$ cat config.mk
export PLATFORM = ihp-sg13g2
export DESIGN_NAME = mem_req_ctrl_flat
export DESIGN_NICKNAME = d
export VERILOG_FILES = /design/src/rtl/mem_req_ctrl_pkg.sv /design/src/rtl/mem_req_ctrl_if.sv /design/src/rtl/mem_req_ctrl_load_extend.sv /design/src/rtl/mem_req_ctrl.sv /design/src/flat_wrapper.sv
export SDC_FILE = /design/constraint.sdc
export NUM_CORES = 1
export LEC_CHECK = 0
export ABC_AREA = 1
export CAP_MARGIN = 20
export CORE_MARGIN = 30
export CORE_UTILIZATION = 30
export DETAILED_ROUTE_END_ITERATION = 12
export DONT_BUFFER_PORTS = 1
export PLACE_DENSITY_LB_ADDON = 0.25
export SLEW_MARGIN = 20
export SYNTH_ARGS = -nofsm -noshare
export SYNTH_HDL_FRONTEND = slang
export SYNTH_HIERARCHICAL = 1
export SYNTH_SLANG_ARGS = --single-unit
$ cat constraint.sdc
create_clock -name clk -period 8.1 [get_ports clk]
set_input_delay 1.62 -clock clk [delete_from_list [all_inputs] [get_ports clk]]
set_output_delay 1.62 -clock clk [all_outputs]
set_load 0.005 [all_outputs]
$ cat src/rtl/mem_req_ctrl_pkg.sv
// Shared encodings for the data-memory request controller and its load
// extraction helper.
package mem_req_ctrl_pkg;

    typedef enum logic [2:0] {
        OP_LW  = 3'd0,
        OP_LH  = 3'd1,
        OP_LHU = 3'd2,
        OP_LB  = 3'd3,
        OP_LBU = 3'd4,
        OP_SW  = 3'd5,
        OP_SH  = 3'd6,
        OP_SB  = 3'd7
    } op_e;

    typedef enum logic [1:0] {
        IDLE   = 2'd0,
        REQ    = 2'd1,
        WAIT_R = 2'd2,
        DONE   = 2'd3
    } state_e;

    localparam logic [3:0] BE_WORD = 4'b1111;
    localparam logic [3:0] BE_HALF = 4'b0011;
    localparam logic [3:0] BE_BYTE = 4'b0001;

    function automatic logic is_store(op_e op);
        return op inside {OP_SW, OP_SH, OP_SB};
    endfunction

    // Bytes are always aligned; halves need bit 0 clear, words both bits.
    function automatic logic misaligned(op_e op, logic [1:0] lo);
        case (op)
            OP_LW, OP_SW:         return lo != 2'b00;
            OP_LH, OP_LHU, OP_SH: return lo[0];
            default:              return 1'b0;
        endcase
    endfunction

endpackage

$ cat src/rtl/mem_req_ctrl_if.sv
// Word-wide data-memory bus: request/grant plus read-data-valid return.
interface mem_req_ctrl_if #(parameter int AW = 32);
    logic          mem_req;
    logic          mem_we;
    logic [AW-1:0] mem_addr;
    logic [3:0]    mem_be;
    logic [31:0]   mem_wdata;
    logic          mem_gnt;
    logic          mem_rvalid;
    logic [31:0]   mem_rdata;

    modport master (
        output mem_req, mem_we, mem_addr, mem_be, mem_wdata,
        input  mem_gnt, mem_rvalid, mem_rdata
    );

    modport slave (
        input  mem_req, mem_we, mem_addr, mem_be, mem_wdata,
        output mem_gnt, mem_rvalid, mem_rdata
    );
endinterface

$ cat src/rtl/mem_req_ctrl_load_extend.sv
// Combinational lane select and sign/zero extension of a loaded word.
// Kept standalone so the fetch bypass can share it.
module load_extend
    import mem_req_ctrl_pkg::*;
(
    input  logic [2:0]  op_type,
    input  logic [1:0]  addr,
    input  logic [31:0] word,
    output logic [31:0] result
);
    logic [7:0]  b;
    logic [15:0] h;

    always_comb begin
        b      = word[{addr, 3'b000} +: 8];
        h      = word[{addr[1], 4'b0000} +: 16];
        result = word;
        case (op_e'(op_type))
            OP_LB:   result = {{24{b[7]}}, b};
            OP_LBU:  result = {24'h0, b};
            OP_LH:   result = {{16{h[15]}}, h};
            OP_LHU:  result = {16'h0, h};
            default: result = word;
        endcase
    end
endmodule

$ cat src/rtl/mem_req_ctrl.sv
// MEM-stage initiator: turns load/store ops into aligned word requests,
// stalls the pipe until completion and reports alignment/timeout errors.
module mem_req_ctrl
    import mem_req_ctrl_pkg::*;
#(
    parameter int TIMEOUT = 16,
    parameter int AW      = 32
) (
    input  logic          clk,
    input  logic          reset,
    input  logic          op_valid,
    input  logic [2:0]    op_type,
    input  logic [AW-1:0] op_addr,
    input  logic [31:0]   op_wdata,
    input  logic [31:0]   pc8,
    output logic          stall,
    output logic          done,
    output logic [31:0]   rdata,
    output logic          adel,
    output logic          ades,
    output logic          bus_err,
    mem_req_ctrl_if.master mem
);
    localparam int CW = $clog2(TIMEOUT + 1);
    localparam logic [CW-1:0] TMAX = CW'(TIMEOUT - 1);

    state_e        state_q, state_d;
    op_e           op_in, op_q;
    logic [1:0]    lo_q;
    logic [CW-1:0] cnt_q;
    logic [AW-1:0] addr_q;
    logic [3:0]    be_q, be_n;
    logic [31:0]   wdata_q, wdata_n, rdata_q, ext;
    logic          we_q, adel_q, ades_q, berr_q;
    logic          mis, st, tmo, capture;

    assign op_in = op_e'(op_type);
    assign mis   = misaligned(op_in, op_addr[1:0]);
    assign st    = is_store(op_in);

    // Lane placement for stores; loads always fetch the whole word.
    always_comb begin
        be_n    = BE_WORD;
        wdata_n = 32'h0;
        case (op_in)
            OP_SW: wdata_n = op_wdata;
            OP_SH: begin
                be_n    = BE_HALF << {op_addr[1], 1'b0};
                wdata_n = {2{op_wdata[15:0]}};
            end
            OP_SB: begin
                be_n    = BE_BYTE << op_addr[1:0];
                wdata_n = {4{op_wdata[7:0]}};
            end
            default: ;
        endcase
    end

    load_extend u_ext (
        .op_type (op_q),
        .addr    (lo_q),
        .word    (mem.mem_rdata),
        .result  (ext)
    );

    // A zero-latency responder may return data in the grant cycle.
    assign capture = !we_q && mem.mem_rvalid &&
                     ((state_q == REQ && mem.mem_gnt) || state_q == WAIT_R);
    assign tmo = (cnt_q == TMAX) &&
                 ((state_q == REQ && !mem.mem_gnt) || (state_q == WAIT_R && !mem.mem_rvalid));

    always_comb begin
        state_d = state_q;
        case (state_q)
            IDLE:   if (op_valid) state_d = mis ? DONE : REQ;
            REQ: begin
                if (mem.mem_gnt)  state_d = (we_q || mem.mem_rvalid) ? DONE : WAIT_R;
                else if (tmo)     state_d = DONE;
            end
            WAIT_R: if (mem.mem_rvalid || tmo) state_d = DONE;
            DONE:   state_d = IDLE;
            default: state_d = IDLE;
        endcase
    end

    always_ff @(posedge clk or posedge reset) begin
        if (reset) begin
            state_q <= IDLE;
            op_q    <= OP_LW;
            lo_q    <= 2'b00;
            cnt_q   <= '0;
            addr_q  <= '0;
            be_q    <= 4'h0;
            wdata_q <= 32'h0;
            we_q    <= 1'b0;
            rdata_q <= 32'h0;
            adel_q  <= 1'b0;
            ades_q  <= 1'b0;
            berr_q  <= 1'b0;
        end else begin
            state_q <= state_d;
            case (state_q)
                IDLE: if (op_valid) begin
                    op_q    <= op_in;
                    lo_q    <= op_addr[1:0];
                    adel_q  <= mis && !st;
                    ades_q  <= mis && st;
                    berr_q  <= 1'b0;
                    rdata_q <= 32'h0;
                    if (!mis) begin
                        addr_q  <= {op_addr[AW-1:2], 2'b00};
                        be_q    <= be_n;
                        wdata_q <= wdata_n;
                        we_q    <= st;
                        cnt_q   <= '0;
                    end
                end
                REQ, WAIT_R: begin
                    cnt_q <= cnt_q + CW'(1);
                    if (capture) rdata_q <= ext;
                    if (tmo)     berr_q  <= 1'b1;
                end
                DONE: begin
                    adel_q <= 1'b0;
                    ades_q <= 1'b0;
                    berr_q <= 1'b0;
                end
                default: ;
            endcase
        end
    end

    assign done          = (state_q == DONE);
    assign stall         = op_valid && (state_q != DONE);
    assign rdata         = rdata_q;
    assign adel          = done && adel_q;
    assign ades          = done && ades_q;
    assign bus_err       = done && berr_q;
    assign mem.mem_req   = (state_q == REQ);
    assign mem.mem_we    = we_q;
    assign mem.mem_addr  = addr_q;
    assign mem.mem_be    = be_q;
    assign mem.mem_wdata = wdata_q;

`ifndef SYNTHESIS
    always @(posedge clk) begin
        if (!reset && state_q == REQ && mem.mem_gnt && we_q)
            $display("%d@%h: *%h <= %h", $time, pc8 - 32'd8, op_addr, op_wdata);
    end
`endif

endmodule

$ cat src/flat_wrapper.sv
// flat-port wrapper written by rule: the top's interface ports become plain ports
module mem_req_ctrl_flat import mem_req_ctrl_pkg::*;
#(
    parameter int TIMEOUT = 16,
    parameter int AW      = 32
)
  (clk, reset, op_valid, op_type, op_addr, op_wdata, pc8, stall, done, rdata, adel, ades, bus_err, mem_mem_req, mem_mem_we, mem_mem_addr, mem_mem_be, mem_mem_wdata, mem_mem_gnt, mem_mem_rvalid, mem_mem_rdata);
  mem_req_ctrl_if #(.AW(AW)) mem_i ();
  input  logic clk;
  input  logic reset;
  input  logic op_valid;
  input  logic [2:0] op_type;
  input  logic [AW-1:0] op_addr;
  input  logic [31:0] op_wdata;
  input  logic [31:0] pc8;
  output logic stall;
  output logic done;
  output logic [31:0] rdata;
  output logic adel;
  output logic ades;
  output logic bus_err;
  output wire logic [$bits(mem_i.mem_req)-1:0] mem_mem_req;
  output wire logic [$bits(mem_i.mem_we)-1:0] mem_mem_we;
  output wire logic [$bits(mem_i.mem_addr)-1:0] mem_mem_addr;
  output wire logic [$bits(mem_i.mem_be)-1:0] mem_mem_be;
  output wire logic [$bits(mem_i.mem_wdata)-1:0] mem_mem_wdata;
  input wire logic [$bits(mem_i.mem_gnt)-1:0] mem_mem_gnt;
  input wire logic [$bits(mem_i.mem_rvalid)-1:0] mem_mem_rvalid;
  input wire logic [$bits(mem_i.mem_rdata)-1:0] mem_mem_rdata;
  assign mem_mem_req = mem_i.mem_req;
  assign mem_mem_we = mem_i.mem_we;
  assign mem_mem_addr = mem_i.mem_addr;
  assign mem_mem_be = mem_i.mem_be;
  assign mem_mem_wdata = mem_i.mem_wdata;
  assign mem_i.mem_gnt = mem_mem_gnt;
  assign mem_i.mem_rvalid = mem_mem_rvalid;
  assign mem_i.mem_rdata = mem_mem_rdata;
  mem_req_ctrl #(.TIMEOUT(TIMEOUT), .AW(AW)) u_core (.clk(clk), .reset(reset), .op_valid(op_valid), .op_type(op_type), .op_addr(op_addr), .op_wdata(op_wdata), .pc8(pc8), .stall(stall), .done(done), .rdata(rdata), .adel(adel), .ades(ades), .bus_err(bus_err), .mem(mem_i));
endmodule
$ cat ihp-sg13g2_excerpts/config.mk
# Excerpt of ihp-sg13g2/config.mk
# A value set with ?= is a default, which the design's own settings replace.
export DONT_USE_CELLS += \
sg13g2_lgcp_1 \
sg13g2_sighold \
sg13g2_slgcp_1 \
sg13g2_dfrbp_2
export CORE_MARGIN ?= 17.5
export PLACE_DENSITY ?= 0.65
export MIN_ROUTING_LAYER    ?= Metal2
export MAX_ROUTING_LAYER    ?= Metal5
$ cat ihp-sg13g2_excerpts/tech.lef
# Excerpt of ihp-sg13g2/lef/sg13g2_tech.lef
LAYER Metal1
  TYPE ROUTING ;
  DIRECTION HORIZONTAL ;
  PITCH 0.42 ;
  WIDTH 0.16 ;
END Metal1
LAYER Metal2
  TYPE ROUTING ;
  DIRECTION VERTICAL ;
  PITCH 0.48 ;
  WIDTH 0.20 ;
END Metal2
LAYER Metal3
  TYPE ROUTING ;
  DIRECTION HORIZONTAL ;
  PITCH 0.42 ;
  WIDTH 0.20 ;
END Metal3
LAYER Metal4
  TYPE ROUTING ;
  DIRECTION VERTICAL ;
  PITCH 0.48 ;
  WIDTH 0.20 ;
END Metal4
LAYER Metal5
  TYPE ROUTING ;
  DIRECTION HORIZONTAL ;
  PITCH 0.42 ;
  WIDTH 0.20 ;
END Metal5
# Excerpt of ihp-sg13g2/lef/sg13g2_stdcell.lef
SITE CoreSite
  CLASS CORE ;
  SIZE 0.48 BY 3.78 ;
END CoreSite
$ cat ihp-sg13g2_excerpts/setRC.tcl
# Excerpt of ihp-sg13g2/setRC.tcl
# kohm/um and pF/um, for estimates until the routed wires are extracted.
set_layer_rc -layer Metal2 -resistance 2.53519E-03 -capacitance 1.69121E-04
set_layer_rc -layer Metal3 -resistance 1.54329E-03 -capacitance 1.82832E-04
set_layer_rc -layer Metal4 -resistance 6.31424E-04 -capacitance 1.66454E-04
set_layer_rc -layer Metal5 -resistance 6.84051E-04 -capacitance 8.57431E-05
set_wire_rc -signal -resistance 2.07259E-03 -capacitance 1.73072E-04
set_wire_rc -clock -resistance 2.48603E-03 -capacitance 1.44812E-04
$ cat ihp-sg13g2_excerpts/cells.lib
/* An excerpt, not the whole library; the values are those that the flow read. It holds, for a
   selection of cell families, the type with the most total area after synthesis (run 1). Some cells
   of the worst setup path after layout (run 1) are included. Some of that path's arcs have their
   delay table, with only the index points near the path's slews and loads. Everything else is left
   out. */
/* ihp-sg13g2/lib/sg13g2_stdcell_typ_1p20V_25C.lib */
library (sg13g2_stdcell_typ_1p20V_25C) {
  delay_model : table_lookup;
  capacitive_load_unit (1,pf);
  leakage_power_unit : "1pW";
  time_unit : "1ns";
  voltage_unit : "1V";
  nom_temperature : 25;
  nom_voltage : 1.2;
  operating_conditions (sg13g2_stdcell_typ_1p20V_25C) {
    process : 1;
    temperature : 25;
    voltage : 1.2;
  }
  lu_table_template (TIMING_DELAY_7x7ds1) {
    variable_1 : input_net_transition;
    variable_2 : total_output_net_capacitance;
  }
  cell (sg13g2_dfrbpq_1) {
    area : 48.9888;
    cell_leakage_power : 510.516;
    pin (Q) {
      direction : "output";
      function : "IQ";
    }
    pin (CLK) {
      direction : "input";
      capacitance : 0.00276968;
    }
    pin (D) {
      direction : "input";
      capacitance : 0.00141962;
    }
    pin (RESET_B) {
      direction : "input";
      capacitance : 0.00508666;
    }
    ff (IQ,IQN) {
      clear : "RESET_B'";
      clocked_on : "CLK";
      next_state : "D";
    }
  }
  cell (sg13g2_inv_1) {
    area : 5.4432;
    cell_leakage_power : 63.0032;
    pin (Y) {
      direction : "output";
      function : "!(A)";
      timing () {
        related_pin : "A";
        timing_sense : negative_unate;
        timing_type : combinational;
        cell_fall (TIMING_DELAY_7x7ds1) {
          index_1 ("0.0186, 0.0966");
          index_2 ("0.001, 0.0234");
          values ( \
            "0.0198838, 0.0721482", \
            "0.0396842, 0.11785" \
          );
        }
      }
    }
    pin (A) {
      direction : "input";
      capacitance : 0.00286745;
    }
  }
  cell (sg13g2_nand2_1) {
    area : 7.2576;
    cell_leakage_power : 81.2456;
    pin (Y) {
      direction : "output";
      function : "!(A*B)";
    }
    pin (A) {
      direction : "input";
      capacitance : 0.00288593;
    }
    pin (B) {
      direction : "input";
      capacitance : 0.00297812;
    }
  }
  cell (sg13g2_nor2_1) {
    area : 7.2576;
    pin (Y) {
      direction : "output";
      function : "!(A+B)";
      timing () {
        related_pin : "A";
        timing_sense : negative_unate;
        timing_type : combinational;
        cell_rise (TIMING_DELAY_7x7ds1) {
          index_1 ("0.0186, 0.0966, 0.174");
          index_2 ("0.001, 0.0234");
          values ( \
            "0.0419479, 0.172917", \
            "0.0656106, 0.20404", \
            "0.078468, 0.231196" \
          );
        }
      }
    }
    pin (A) {
      direction : "input";
      capacitance : 0.00304068;
    }
    pin (B) {
      direction : "input";
      capacitance : 0.00291906;
    }
  }
  cell (sg13g2_o21ai_1) {
    area : 9.072;
    cell_leakage_power : 126.64;
    pin (Y) {
      direction : "output";
      function : "!((A1+A2)*B1)";
    }
    pin (A1) {
      direction : "input";
      capacitance : 0.00337155;
    }
    pin (A2) {
      direction : "input";
      capacitance : 0.0033406;
    }
    pin (B1) {
      direction : "input";
      capacitance : 0.00320963;
    }
  }
}
-- Word-level counts from Yosys, hierarchy flattened
Index checks and enable logic that the tools add are counted.
- muxes and demuxes: 24
- reduce and logical (&&, ||, !) cells: 36
- equal/unequal tests: 20
- bitwise gates (word level): 1
- shift operators: 4
- $add $sub $neg: 1
- operator list (kind ; number):
    one-hot mux 32 bit (4 select lines) ; 1
    one-hot mux 32 bit (3 select lines) ; 1
    2-to-1 mux 32 bit ; 2
    one-hot mux 32 bit (2 select lines) ; 1
    variable part select 32 x 6 -> 16 bit ; 1
    variable part select 32 x 6 -> 8 bit ; 1
    equality test 3 bit, second input constant ; 4
    logical AND 1 bit ; 12
    AND reduction 3 bit ; 4
    2-to-1 mux 2 bit ; 5
    2-to-1 mux 5 bit ; 2
    one-hot mux 5 bit (2 select lines) ; 1
    equality test 3 x 2 -> 1 bit, second input constant ; 3
    != test 2 bit, second input constant ; 4
    one-hot mux 2 bit (4 select lines) ; 1
    one-hot mux 4 bit (2 select lines) ; 1
    equality test 3 x 1 -> 1 bit, second input constant ; 2
    one-hot mux 1 bit (2 select lines) ; 3
    AND reduction 2 bit ; 3
    nonzero test 2 bit ; 3
    adder 5 x 1 -> 5 bit, second input constant ; 1
    equality test 5 x 4 -> 1 bit, second input constant ; 1
    2-to-1 mux 1 bit ; 5
    equality test 2 bit, second input constant ; 2
    14 further kinds ; 22
- flip-flop bits (word level): 114
- output and inout port bits: 107
- bits of input ports: 136

-- Longest topological paths before layout
Gate-level depths: netlist (run 1).
- depth in word-level cells: 7
- mapped depth: 11
- mapped depth without buffers: 11

-- By module
The synthesis (run 1) kept the hierarchy.
- by module, submodules not included (module ; times used ; area each (µm²) ; sequential area each (µm²) ; cells an instance):
    mem_req_ctrl ; 1 ; 9760.8 ; 5584.7 ; 588
    load_extend ; 1 ; 1181.2 ; 0.0 ; 133

-- Worst setup path after synthesis (run 1)
No wires, ideal clock.
- kind: input port to output port
- start: in op_valid
- end: out stall
- cell stages on the path: 2
- path buffers: 0
- arrival time: 1.711 ns
- data required time: 6.480 ns
- setup slack: 4.769 ns
- path through: inv_1 -> nor2_1
- longest elaborated chain between the ends: 1
- RTL lines (item ; RTL line ; source):
    start, declared ; flat_wrapper.sv:11 ; input logic op_valid;
    logical AND 1 bit ; mem_req_ctrl.sv:134 ; assign stall = op_valid && (state_q != DONE);
    end, declared ; flat_wrapper.sv:16 ; output logic stall;
Every way passes these cells.

-- Worst setup path after layout (run 1)
Same ends and word-level chain as after synthesis.

-- The excerpt's cells in the synthesized netlist (run 1)
- cells by type (library cell ; number ; area of all instances (µm²)):
    dfrbpq_1 ; 114 ; 5584.7
    nand2_1 ; 156 ; 1132.2
    o21ai_1 ; 93 ; 843.7
    inv_1 ; 100 ; 544.3
    nor2_1 ; 38 ; 275.8
    types not in the excerpt (22) ; 220 ; 2561.3
    total ; 721 ; 10942.0

-- Cell delays on the worst setup path of the routed design (run 1)
With extracted wires. A load is pins plus wire; the timer also models wire resistance, so a delay can differ from the table's value at that load.
- kind: input port to output port
- arrival at the input port: 1.6200 ns
- arcs (library cell ; timing arc ; edge in and out ; wire delay to the input (ns) ; input transition (ns) ; load capacitance (pF) ; arc delay (ns) ; arrival at the output (ns)):
    inv_1 ; A -> Y ; rise -> fall ; 0.0002 ; 0.0005 ; 0.0079 ; 0.0294 ; 1.6496
    nor2_1 ; A -> Y ; fall -> rise ; 0.0000 ; 0.0261 ; 0.0102 ; 0.0983 ; 1.7480
- arrival time: 1.7482 ns
- data required time: 6.4800 ns
- setup slack: 4.7318 ns

==> results.tsv, run 1 <==
stage	metric	value	unit
routing	Routed WL	28300	um
pwr	Max VDD drop	2.25	mV
worst_hold_path	WHS Path Cells	2	
pwr	sequential power share	48.5	%
layout	Net count, final	939	
critical_path	Cell Chain, Critical Path	inv_1 -> nor2_1	
global_routing	initial antenna violation count	0	
clock_tree	latest clock arrival within the worst-skew pair	0.37	ns
routing	ANT nets after route	0	
layout	layout cell share with drive strength beyond 1	7.98	%
routing	Vias per Instance	5.88	
timing	max_slew headroom	84.9	%
routing	via count	4791	
floorplanning	DIE AREA	63000	um^2
timing	max-fanout violation count	1	
global_routing	largest net degree at the start of global routing	17	
pwr	PwrDens	211	nW/um^2
layout	synth-to-layout area growth	11.8	%
critical_path	Startpoint Class	input pin	
synth	ys flop type	dfrbpq_1	
synth	mapped cell area	10900	um^2
critical_path	end of the critical path	stall	
floorplanning	core box area	36000	um^2
worst_hold_path	worst hold-check path type	register to register	
placed_design	Post-DP HPWL	23500	um
clock_tree	CTS tree	done	
placed_design	Final GP Congestion	0.575	
routing	drt pass-1 iters	4	
synth	YS warnings	5	
critical_path	Reg2Reg Setup Slack	6.38	ns
critical_path	buffers and inverters on the worst path	1	
outcome	status	complete, but fails checks	
timing	Setup TNS Final	0	ns
clock_tree	Root Driver	buf_8	
timing	post-route clock period utilization	41.6	%
global_routing	total grt overflow	0	
pwr	combinational share of power	19.6	%
critical_path	cell at the slowest stage of the critical path	nor2_1	
timing	Pins Over Slew Limit	0	
critical_path	Worst Path Arrival	1.75	ns
pwr	LEAKAGE	1550	nW
floorplanning	die height	251	um
timing	RSZ-0062 raised after global routing	no	
clock_tree	setup bufs post-CTS	0	
placed_design	DP Cell Count	752	
timing	setup ws final	4.73	ns
pwr	switching share of power	26.9	%
routing	drt drc	0	
floorplanning	tap cells	0	
synth	synthesized netlist cell count	721	
clock_tree	CTS max path bufs	3	
timing	Final Hold Viols	0	
timing	skew final	0.0118	ns
critical_path	CP peak stage delay	0.10	ns
clock_tree	clock sink count	114	
timing	post-layout min period	3.37	ns
layout	fin area	12200	um^2
pwr	Int Power	1.89	mW
timing	Fmax	297	MHz
clock_tree	CTS hold repair buffers	0	
floorplanning	Core Rows	50	
pwr	Tot Pwr	2.58	mW
outcome	violated checks	max-fanout violations	
critical_path	r2r endpoint	u_core/rdata[24]	
floorplanning	I/O pins	243	
synth	post-synthesis register bit count	114	
pwr	Net Sw Power	694	uW
synth	multiplexer area fraction after synthesis	1.16	%
critical_path	crit end category	output port	
layout	most common cell after layout, fill and taps aside	nand2_1	
critical_path	r2r startpoint	u_core/state_q[0]	
global_routing	gr usage total	5.99	%
routing	initial detailed-routing violation count	189	
critical_path	WS Path Type	input pin to output port	
synth	mean area per synthesized cell	15.2	um^2
floorplanning	Initial Util	30.4	%
critical_path	r2r worst-path depth	8	
synth	post-synth cell types	27	
synth	simple-gate share of the synthesized area	23.3	%
synth	sequential area share after synthesis	51.0	%
clock_tree	post-CTS resize count	0	
timing	worst slew pin tran	0.378	ns
flow_run	maxcap violations	0	
critical_path	Max FO, Critical Path	3	
clock_tree	CTS Buf Count	49	
routing	routed len/inst	34.7	um
placed_design	post-place instance area	10700	um^2
global_routing	first-pass GRT wire length	40400	um
synth	compound-cell area share of the yosys netlist	11.6	%
layout	Antenna diodes	0	
layout	most frequent cells in the layout	nand2_1, inv_1, dfrbpq_1, o21ai_1, nand3_1	
synth	main combinational cell family by area after synthesis	simple AND/OR/NAND/NOR gates	
layout	Post-Layout Cell Count	815	
floorplanning	die width	251	um
clock_tree	H-tree Lvls	5	
clock_tree	clock slew at reported path FFs	0.02	ns
placed_design	IO Port Bufs	0	
critical_path	Levels on crit path	2	
global_routing	vias in the first global route	4949	
placed_design	pre-CTS setup slack	4.72	ns
critical_path	worst setup path startpoint	op_valid	
critical_path	CP top delay family	simple AND/OR/NAND/NOR gates	
pwr	clock share of power	31.9	%
worst_hold_path	min-delay src	u_core/cnt_q[3]	
synth	xor/xnor share of the synthesized area	0.133	%
critical_path	worst path required time	6.48	ns
layout	Fillers	2390	
timing	Final setup viols	0	
## worst min-delay path, delay by kind of cell (launching register included)
kind / cells / cell delay [ns]
flops: 1 / 0.17
simple gates: 2 / 0.08
## cell usage after synthesis (7+ instances only)
master / n / share of area (%)
a21oi_1: 26 / 2.2
a22oi_1: 17 / 1.7
and2_1: 16 / 1.3
buf_2: 11 / 0.91
buf_8: 17 / 3.7
dfrbpq_1: 114 / 51
inv_1: 100 / 5.0
mux2_1: 7 / 1.2
nand2_1: 156 / 10
nand3_1: 75 / 6.2
nor2_1: 38 / 2.5
nor2b_1: 10 / 0.83
o21ai_1: 93 / 7.7
## sequential cells by signal, summed over array words and instances, names as in the netlist
| signal | cells |
|---|---|
| u_core/mem.mem_be | 4 |
| u_core/ades_q | 1 |
| u_core/state_q | 2 |
| u_core/adel_q | 1 |
| u_core/cnt_q | 5 |
| u_core/berr_q | 1 |
| u_core/rdata | 32 |
| u_core/lo_q | 2 |
| u_core/mem.mem_we | 1 |
| u_core/op_q | 3 |
| u_core/mem.mem_wdata | 32 |
| u_core/mem.mem_addr | 30 |
## stage by stage
stage	utilization, %	hold slack, ns
2_1_floorplan	-	0.265
3_3_place_gp	29.6	0.282
3_5_place_dp	29.6	0.284
4_1_cts	34.0	0.288
5_1_grt	34.0	0.304
6_report	34.0	0.289
## power by group through the flow
stage / sequential [mW] / combinational, mW / clock [mW]
floorplan: 1.19 / 0.514 / 0
global placement: 1.28 / 0.503 / 0
detailed placement: 1.27 / 0.511 / 0
CTS: 1.27 / 0.509 / 0.835
global route: 1.29 / 0.582 / 0.868
finish: 1.25 / 0.505 / 0.824
## how the worst min path moves through the flow
stage	slack (ns)	to
after floorplan	0.27	u_core/adel_q
after global placement	0.28	u_core/cnt_q[3]
after detailed placement	0.28	u_core/adel_q
after CTS	0.29	u_core/cnt_q[3]
after global routing	0.30	u_core/cnt_q[3]
final	0.29	u_core/cnt_q[3]
## cells by family after synthesis
| kind of cell | after synthesis |
|---|---|
| other | 1 |
| buffers and inverters | 146 |
| and+or+nand+nor | 316 |
| xor gates and xnor gates | 1 |
| DFF | 114 |
| AOI/OAI and AO/OA | 136 |
| muxes | 7 |
## area by class of cell
cell class                      count  area, um^2  area share (%)
Multi-Input combinational cell    460        3960            32.3
Inverter                          104         577            4.71
Timing Repair Buffer               72         523            4.27
Clock buffer                       49        1500            12.3
Clock inverter                     14        76.2           0.623
Sequential cell                   114        5580            45.6
Tie cell                            2        14.5           0.119
## layer usage
layer | global-route usage, % | routed length [um] | up-vias
Metal5 | 0 | 0 | -
Metal4 | 0 | 451 | 0
Metal3 | 10.4 | 13700 | 55
Metal2 | 13.9 | 14100 | 2175
Metal1 | - | - | 2561
(Power assumes the default switching activity.)
==> run 2: changes to the inputs <==
--- a/config.mk
+++ b/config.mk
@@ -5,7 +5,7 @@
 export SDC_FILE = /design/constraint.sdc
 export NUM_CORES = 1
 export LEC_CHECK = 0
-export ABC_AREA = 1
+export ABC_AREA = 0
 export CAP_MARGIN = 20
 export CORE_MARGIN = 30
 export CORE_UTILIZATION = 30
==> constraint.sdc (replaced) <==
create_clock -name clk -period 3.3 [get_ports clk]
set_input_delay 0.66 -clock clk [delete_from_list [all_inputs] [get_ports clk]]
set_output_delay 0.66 -clock clk [all_outputs]
set_load 0.005 [all_outputs]
==> run 2 against run 1 <==
  * The flow still finishes with violations (max-fanout violations)
  * Total power rose to 2.6 times the previous value
  * Sequential power up 150%
  * Combinational power rose to 3.0 times the previous value
  * Synthesized area up 6.8%
  * Clock skew down 0.0060 ns
  * Die area up 5.2%
  * Largest cell class unchanged
==> results.tsv, run 2 <==
stage	metric	value	unit	change
layout	most common cell after layout, fill and taps aside	mux2_1		
worst_hold_path	worst hold-check path type	register to register		
routing	via count	4704		-1.8%
global_routing	Metal4 Usage GRT	0	%	unchanged
timing	skew final	0.00584	ns	-0.00600 ns
floorplanning	I/O pins	243		unchanged
global_routing	vias in the first global route	4867		-1.7%
synth	Yosys top cell by area	dfrbpq_1		
routing	Routed WL	30300	um	+7.1%
routing	Vias per Instance	6.84		+16%
routing	drt drc	0		unchanged
clock_tree	post-CTS resize count	0		unchanged
layout	most frequent cells in the layout	mux2_1, dfrbpq_1, buf_1, and2_1, nand2_1		
global_routing	GR Layer Usage Metal2	13.3	%	-0.61 points
timing	max-fanout violation count	1		unchanged
floorplanning	tap cells	0		unchanged
synth	sequential area share after synthesis	47.8	%	-3.2 points
clock_tree	CTS tree	done		
critical_path	cell at the slowest stage of the critical path	buf_1		
critical_path	most frequent CP cell	buf_1		
timing	Pins Over Slew Limit	0		unchanged
pwr	PwrDens	519	nW/um^2	+150%
critical_path	Max FO, Critical Path	8		+5
timing	Final Hold Viols	0		unchanged
global_routing	first-pass GRT wire length	42500	um	+5.2%
placed_design	Final GP Congestion	0.588		+2.2%
layout	Final Util	33.2	%	-0.82 points
routing	routed len/inst	44.0	um	+27%
floorplanning	core box area	38700	um^2	+7.4%
critical_path	worst path required time	3.54	ns	-2.94 ns
flow_run	maxcap violations	0		unchanged
global_routing	gr usage total	6.00	%	about the same
critical_path	Startpoint Class	register		
timing	Final setup viols	0		unchanged
layout	Net count, final	812		-14%
routing	wire length on Metal3	15400	um	+12%
timing	Fmax	525	MHz	
global_routing	largest net degree at the start of global routing	31		+14
clock_tree	clock slew at reported path FFs	0.02	ns	about the same
layout	synth-to-layout area growth	9.75	%	
global_routing	gr busiest metal	Metal2		
routing	drt pass-1 iters	4		unchanged
global_routing	Metal3 GRT Util	10.9	%	+0.50 points
synth	xor/xnor share of the synthesized area	0.497	%	+0.36 points
synth	mean area per synthesized cell	18.8	um^2	+24%
synth	Synth area leaders	dfrbpq_1, mux2_1, and2_1, buf_16, nand2_1		
clock_tree	CTS max path bufs	3		unchanged
timing	post-layout min period	1.91	ns	
critical_path	Worst Path Arrival	2.15	ns	+0.40 ns
routing	ANT nets after route	0		unchanged
synth	YS warnings	5		unchanged
routing	Metal4 routed WL	443	um	-1.8%
synth	synthesized netlist cell count	620		-14%
placed_design	pre-CTS setup slack	1.12	ns	-3.60 ns
placed_design	IO Port Bufs	0		unchanged
routing	initial detailed-routing violation count	192		+1.6%
outcome	violated checks	max-fanout violations		
synth	mapped cell area	11700	um^2	+6.8%
synth	post-synthesis register bit count	114		unchanged
timing	setup ws final	1.39	ns	-3.34 ns
timing	worst slew pin tran	0.682	ns	+0.304 ns
critical_path	CP peak stage delay	0.27	ns	+0.17 ns
clock_tree	clock sink count	114		unchanged
synth	multiplexer area fraction after synthesis	19.0	%	+18 points
layout	Antenna diodes	0		unchanged
layout	Fillers	2488		+4.1%
floorplanning	die height	257	um	+2.5%
clock_tree	CTS Buf Count	49		unchanged
clock_tree	H-tree Lvls	5		unchanged
critical_path	crit end category	register		
floorplanning	DIE AREA	66200	um^2	+5.2%
timing	post-route clock period utilization	57.7	%	
synth	ys flop type	dfrbpq_1		
timing	Setup TNS Final	0	ns	unchanged
clock_tree	setup bufs post-CTS	0		unchanged
synth	area share of the largest cell type after synthesis	47.8	%	-3.2 points
floorplanning	die width	257	um	+2.5%
placed_design	Post-DP HPWL	24700	um	+4.9%
synth	commonest cells in the netlist	mux2_1, dfrbpq_1, and2_1		
pwr	Tot Pwr	6.66	mW	+160%
clock_tree	Root Driver	buf_8		
global_routing	initial antenna violation count	0		unchanged
pwr	Max VDD drop	6.11	mV	+170%
floorplanning	Core Rows	52		+4.0%
floorplanning	Initial Util	30.2	%	-0.17 points
critical_path	WS Path Type	register to register		
synth	simple-gate share of the synthesized area	17.2	%	-6.2 points
timing	max_slew headroom	72.8	%	-12 points
clock_tree	CTS hold repair buffers	0		unchanged
synth	post-synth cell types	32		+19%
critical_path	Cell Chain, Critical Path	buf_1 -> nor2_1 -> nand2_1 -> a21oi_2 -> buf_2 -> buf_1 -> buf_1 -> mux2_1		
layout	layout cell share with drive strength beyond 1	8.14	%	+0.16 points
pwr	LEAKAGE	1700	nW	+9.7%
routing	WL Metal2	14400	um	+2.1%
synth	main combinational cell family by area after synthesis	multiplexers		
clock_tree	latest clock arrival within the worst-skew pair	0.37	ns	about the same
global_routing	total grt overflow	0		unchanged
outcome	status	complete, but fails checks		
synth	compound-cell area share of the yosys netlist	7.17	%	-4.4 points
timing	RSZ-0062 raised after global routing	no		
synth	count leader, synth	mux2_1		
## run 2: cell types whose count changed after synthesis, moves of 6 or more
cell and delta:
mux2_1 +113, nand2_1 -111, inv_1 -84, o21ai_1 -61
nand3_1 -43, and2_1 +36, nor2b_1 +23, nor2_1 -21
buf_1 +18, nand4_1 +17, buf_8 -10, nor4_1 +8
a22oi_1 +6
## run 2: cell families (layout without fill, tap and decap cells)
kind of cell,Yosys count,in the layout
AOI/OAI and AO/OA,85,85
xor gates and xnor gates,4,4
buffers and inverters,72,139
DFF,114,114
muxes,121,121
other,1,2
and+or+nand+nor,223,223
## run 2: metal layers
metal / vias up / part of all wire, %
Metal5: - / 0
Metal4: 0 / 1.5
Metal3: 76 / 51
Metal2: 2257 / 48
Metal1: 2371 / -
## run 2: worst max-delay path: cells and delay by family (launching register included)
family	cells	cell delay, ns
compound gates	1	0.22
buf+inv	4	0.81
flops	1	0.20
mux	1	0.22
simple gates	2	0.34
## run 2: worst paths after layout
path | startpoint | cells past startpoint | slack, ns | to
max in group asynchronous | reset | 4 | 1.84 | u_core/mem.mem_addr[5]
min in group asynchronous | reset | 1 | 0.67 | u_core/ades_q
worst max-delay path | u_core/state_q[0] | 8 | 1.39 | u_core/mem.mem_addr[14]
worst min-delay path | u_core/ades_q | 2 | 0.29 | u_core/ades_q
worst max register to register | u_core/state_q[0] | 8 | 1.39 | u_core/mem.mem_addr[14]
worst min register to register | u_core/ades_q | 2 | 0.29 | u_core/ades_q
## run 2: per-stage QoR
step | hold WS, ns | cells | instance area (um^2)
after floorplan | 0.266 | 621 | 11700
after global placement | 0.286 | 625 | 11200
after detailed placement | 0.289 | 625 | 11200
after CTS | 0.296 | 688 | 12800
after global routing | 0.311 | 688 | 12800
final | 0.294 | 688 | 12800
## run 2: power breakdown
part / switching (mW) / internal (mW)
logic: 0.726 / 0.813
clock network: 0.583 / 1.45
registers: 0.371 / 2.72
## run 2: layout make-up
cell class / instances / area [um^2] / share of cell area, %
Tie cell: 2 / 14.5 / 0.113
Inverter: 16 / 87.1 / 0.679
Clock buffer: 49 / 1500 / 11.7
Multi-Input combinational cell: 433 / 5120 / 39.9
Sequential cell: 114 / 5580 / 43.5
Clock inverter: 14 / 76.2 / 0.594
Timing Repair Buffer: 60 / 441 / 3.44
==> run 3: changes to the inputs <==
==> constraint.sdc (replaced) <==
create_clock -name clk -period 1.7 [get_ports clk]
set_input_delay 0.34 -clock clk [delete_from_list [all_inputs] [get_ports clk]]
set_output_delay 0.34 -clock clk [all_outputs]
set_load 0.005 [all_outputs]
==> run 3 against run 2 <==
  * The flow still finishes with violations (max-fanout violations)
  * Non-clock buffer count rose by 12
  * Register-to-register slack got worse by 1.2 ns
  * Core utilization rose by 0.38 points
==> results.tsv, run 3 (same netlist as run 2, synthesis figures left out) <==
stage	metric	value	unit	change
timing	worst slew pin tran	0.450	ns	-0.232 ns
clock_tree	latest clock arrival within the worst-skew pair	0.36	ns	about the same
floorplanning	I/O pins	243		unchanged
clock_tree	Root Driver	buf_8		
routing	routed len/inst	42.8	um	-2.7%
routing	ANT nets after route	0		unchanged
clock_tree	CTS hold repair buffers	0		unchanged
clock_tree	CTS Buf Count	49		unchanged
placed_design	IO Port Bufs	0		unchanged
clock_tree	CTS max path bufs	3		unchanged
timing	max-fanout violation count	1		unchanged
critical_path	Startpoint Class	register		
floorplanning	tap cells	0		unchanged
global_routing	total grt overflow	0		unchanged
clock_tree	clock sink count	114		unchanged
critical_path	Worst Path Arrival	1.14	ns	-1.01 ns
pwr	PwrDens	1000	nW/um^2	+93%
critical_path	r2r worst-path depth	7		-1
floorplanning	DIE AREA	66200	um^2	unchanged
floorplanning	core box area	38700	um^2	unchanged
timing	Fmax	675	MHz	
global_routing	first-pass GRT wire length	42400	um	-0.24%
layout	layout cell share with drive strength beyond 1	9.86	%	+1.7 points
worst_hold_path	min-delay src	op_valid		
worst_hold_path	WHS Path Cells	2		unchanged
layout	Net count, final	824		+1.5%
flow_run	maxcap violations	0		unchanged
worst_hold_path	worst hold-check path type	input pin to register		
timing	Final setup viols	0		unchanged
clock_tree	setup bufs post-CTS	0		unchanged
global_routing	vias in the first global route	5019		+3.1%
timing	Setup TNS Final	0	ns	unchanged
critical_path	Max FO, Critical Path	6		-2
timing	post-route clock period utilization	87.2	%	
floorplanning	die width	257	um	unchanged
global_routing	largest net degree at the start of global routing	31		unchanged
timing	Final Hold Viols	0		unchanged
routing	Routed WL	30000	um	-0.97%
layout	most frequent cells in the layout	mux2_1, dfrbpq_1, buf_1, and2_1, nand2_1		
timing	skew final	0.00758	ns	+0.00174 ns
layout	most common cell after layout, fill and taps aside	mux2_1		
routing	via count	4824		+2.6%
layout	synth-to-layout area growth	11.0	%	
outcome	status	complete, but fails checks		
placed_design	DP Cell Count	637		+1.9%
pwr	LEAKAGE	1690	nW	-0.35%
global_routing	gr usage total	5.93	%	-0.061 points
timing	RSZ-0062 raised after global routing	no		
layout	Post-Layout Cell Count	700		+1.7%
routing	drt pass-1 iters	4		unchanged
clock_tree	H-tree Lvls	5		unchanged
floorplanning	Core Rows	52		unchanged
placed_design	Final GP Congestion	0.594		+1.1%
clock_tree	post-CTS resize count	0		unchanged
floorplanning	Initial Util	30.2	%	unchanged
critical_path	worst path required time	1.36	ns	-2.18 ns
critical_path	r2r startpoint	u_core/op_q[1]		
critical_path	worst setup path startpoint	u_core/state_q[0]		
floorplanning	die height	257	um	unchanged
routing	initial detailed-routing violation count	235		+22%
layout	Fillers	2474		-0.56%
pwr	Max VDD drop	9.61	mV	+57%
clock_tree	clock slew at reported path FFs	0.02	ns	about the same
outcome	violated checks	max-fanout violations		
critical_path	Reg2Reg Setup Slack	0.23	ns	-1.16 ns
timing	Pins Over Slew Limit	0		unchanged
timing	post-layout min period	1.48	ns	
timing	max_slew headroom	82.1	%	+9.3 points
routing	drt drc	0		unchanged
global_routing	initial antenna violation count	0		unchanged
timing	Min Hold Slack	0.102	ns	-0.192 ns
critical_path	WS Path Type	register to output port		
routing	Vias per Instance	6.89		+0.79%
placed_design	Post-DP HPWL	24500	um	-0.60%
clock_tree	CTS tree	done		
critical_path	crit end category	output port		
layout	Antenna diodes	0		unchanged
==> run 3: changes by cell type in the layout (fill, tap and decap cells not counted) <==
| cell | previous run | this run |
|---|---|---|
| inv_2 | 0 | 1 |
| buf_8 | 33 | 35 |
| buf_4 | 0 | 1 |
| buf_2 | 3 | 12 |
| inv_1 | 30 | 29 |
==> run 3: power breakdown <==
group | internal, mW | switching, mW
registers | 5.27 | 0.726
logic | 1.61 | 1.42
clock network | 2.81 | 1.13
==> run 3: cell type report <==
type | instances | area, um^2 | area share [%]
inverter | 16 | 88.9 | 0.685
multi-input combinational | 433 | 5120 | 39.5
tie | 2 | 14.5 | 0.112
timing repair buffer | 72 | 584 | 4.50
clock inverter | 14 | 76.2 | 0.587
sequential | 114 | 5580 | 43.1
clock buffer | 49 | 1500 | 11.6
==> run 3: metrics by stage <==
stage / total power [mW] / setup WS, ns / util, % / cell area, um^2
floorplan: 8.47 / 0.153 / - / 11700
global placement: 9.06 / 0.211 / 29.4 / 11400
detailed placement: 9.12 / 0.178 / 29.4 / 11400
CTS: 13.1 / 0.134 / 33.5 / 13000
global route: 13.7 / 0.0456 / 33.5 / 13000
finish: 13.0 / 0.218 / 33.5 / 13000
==> run 3: metal layers <==
metal   global-route usage [%]  vias to the layer above  wire length, um
Metal1                       -                     2411                -
Metal2                    12.8                     2319            14000
Metal3                    11.0                       92            15500
Metal4                       0                        2              509
Metal5                       0                        -               13
==> run 3: worst max-delay path, stage by stage (launching register included) <==
cell,delay [ns]
dfrbpq_1,0.23
buf_1,0.13
nand2_1,0.10
inv_1,0.15
and2_1,0.16
==> run 3: worst paths after layout <==
| kind | end |
|---|---|
| setup / recovery | adel |
| hold / removal | u_core/state_q[1] |
| max in group asynchronous | u_core/rdata[10] |
| setup reg to reg | u_core/rdata[17] |
| hold reg to reg | u_core/ades_q |
| min in group asynchronous | u_core/rdata[22] |
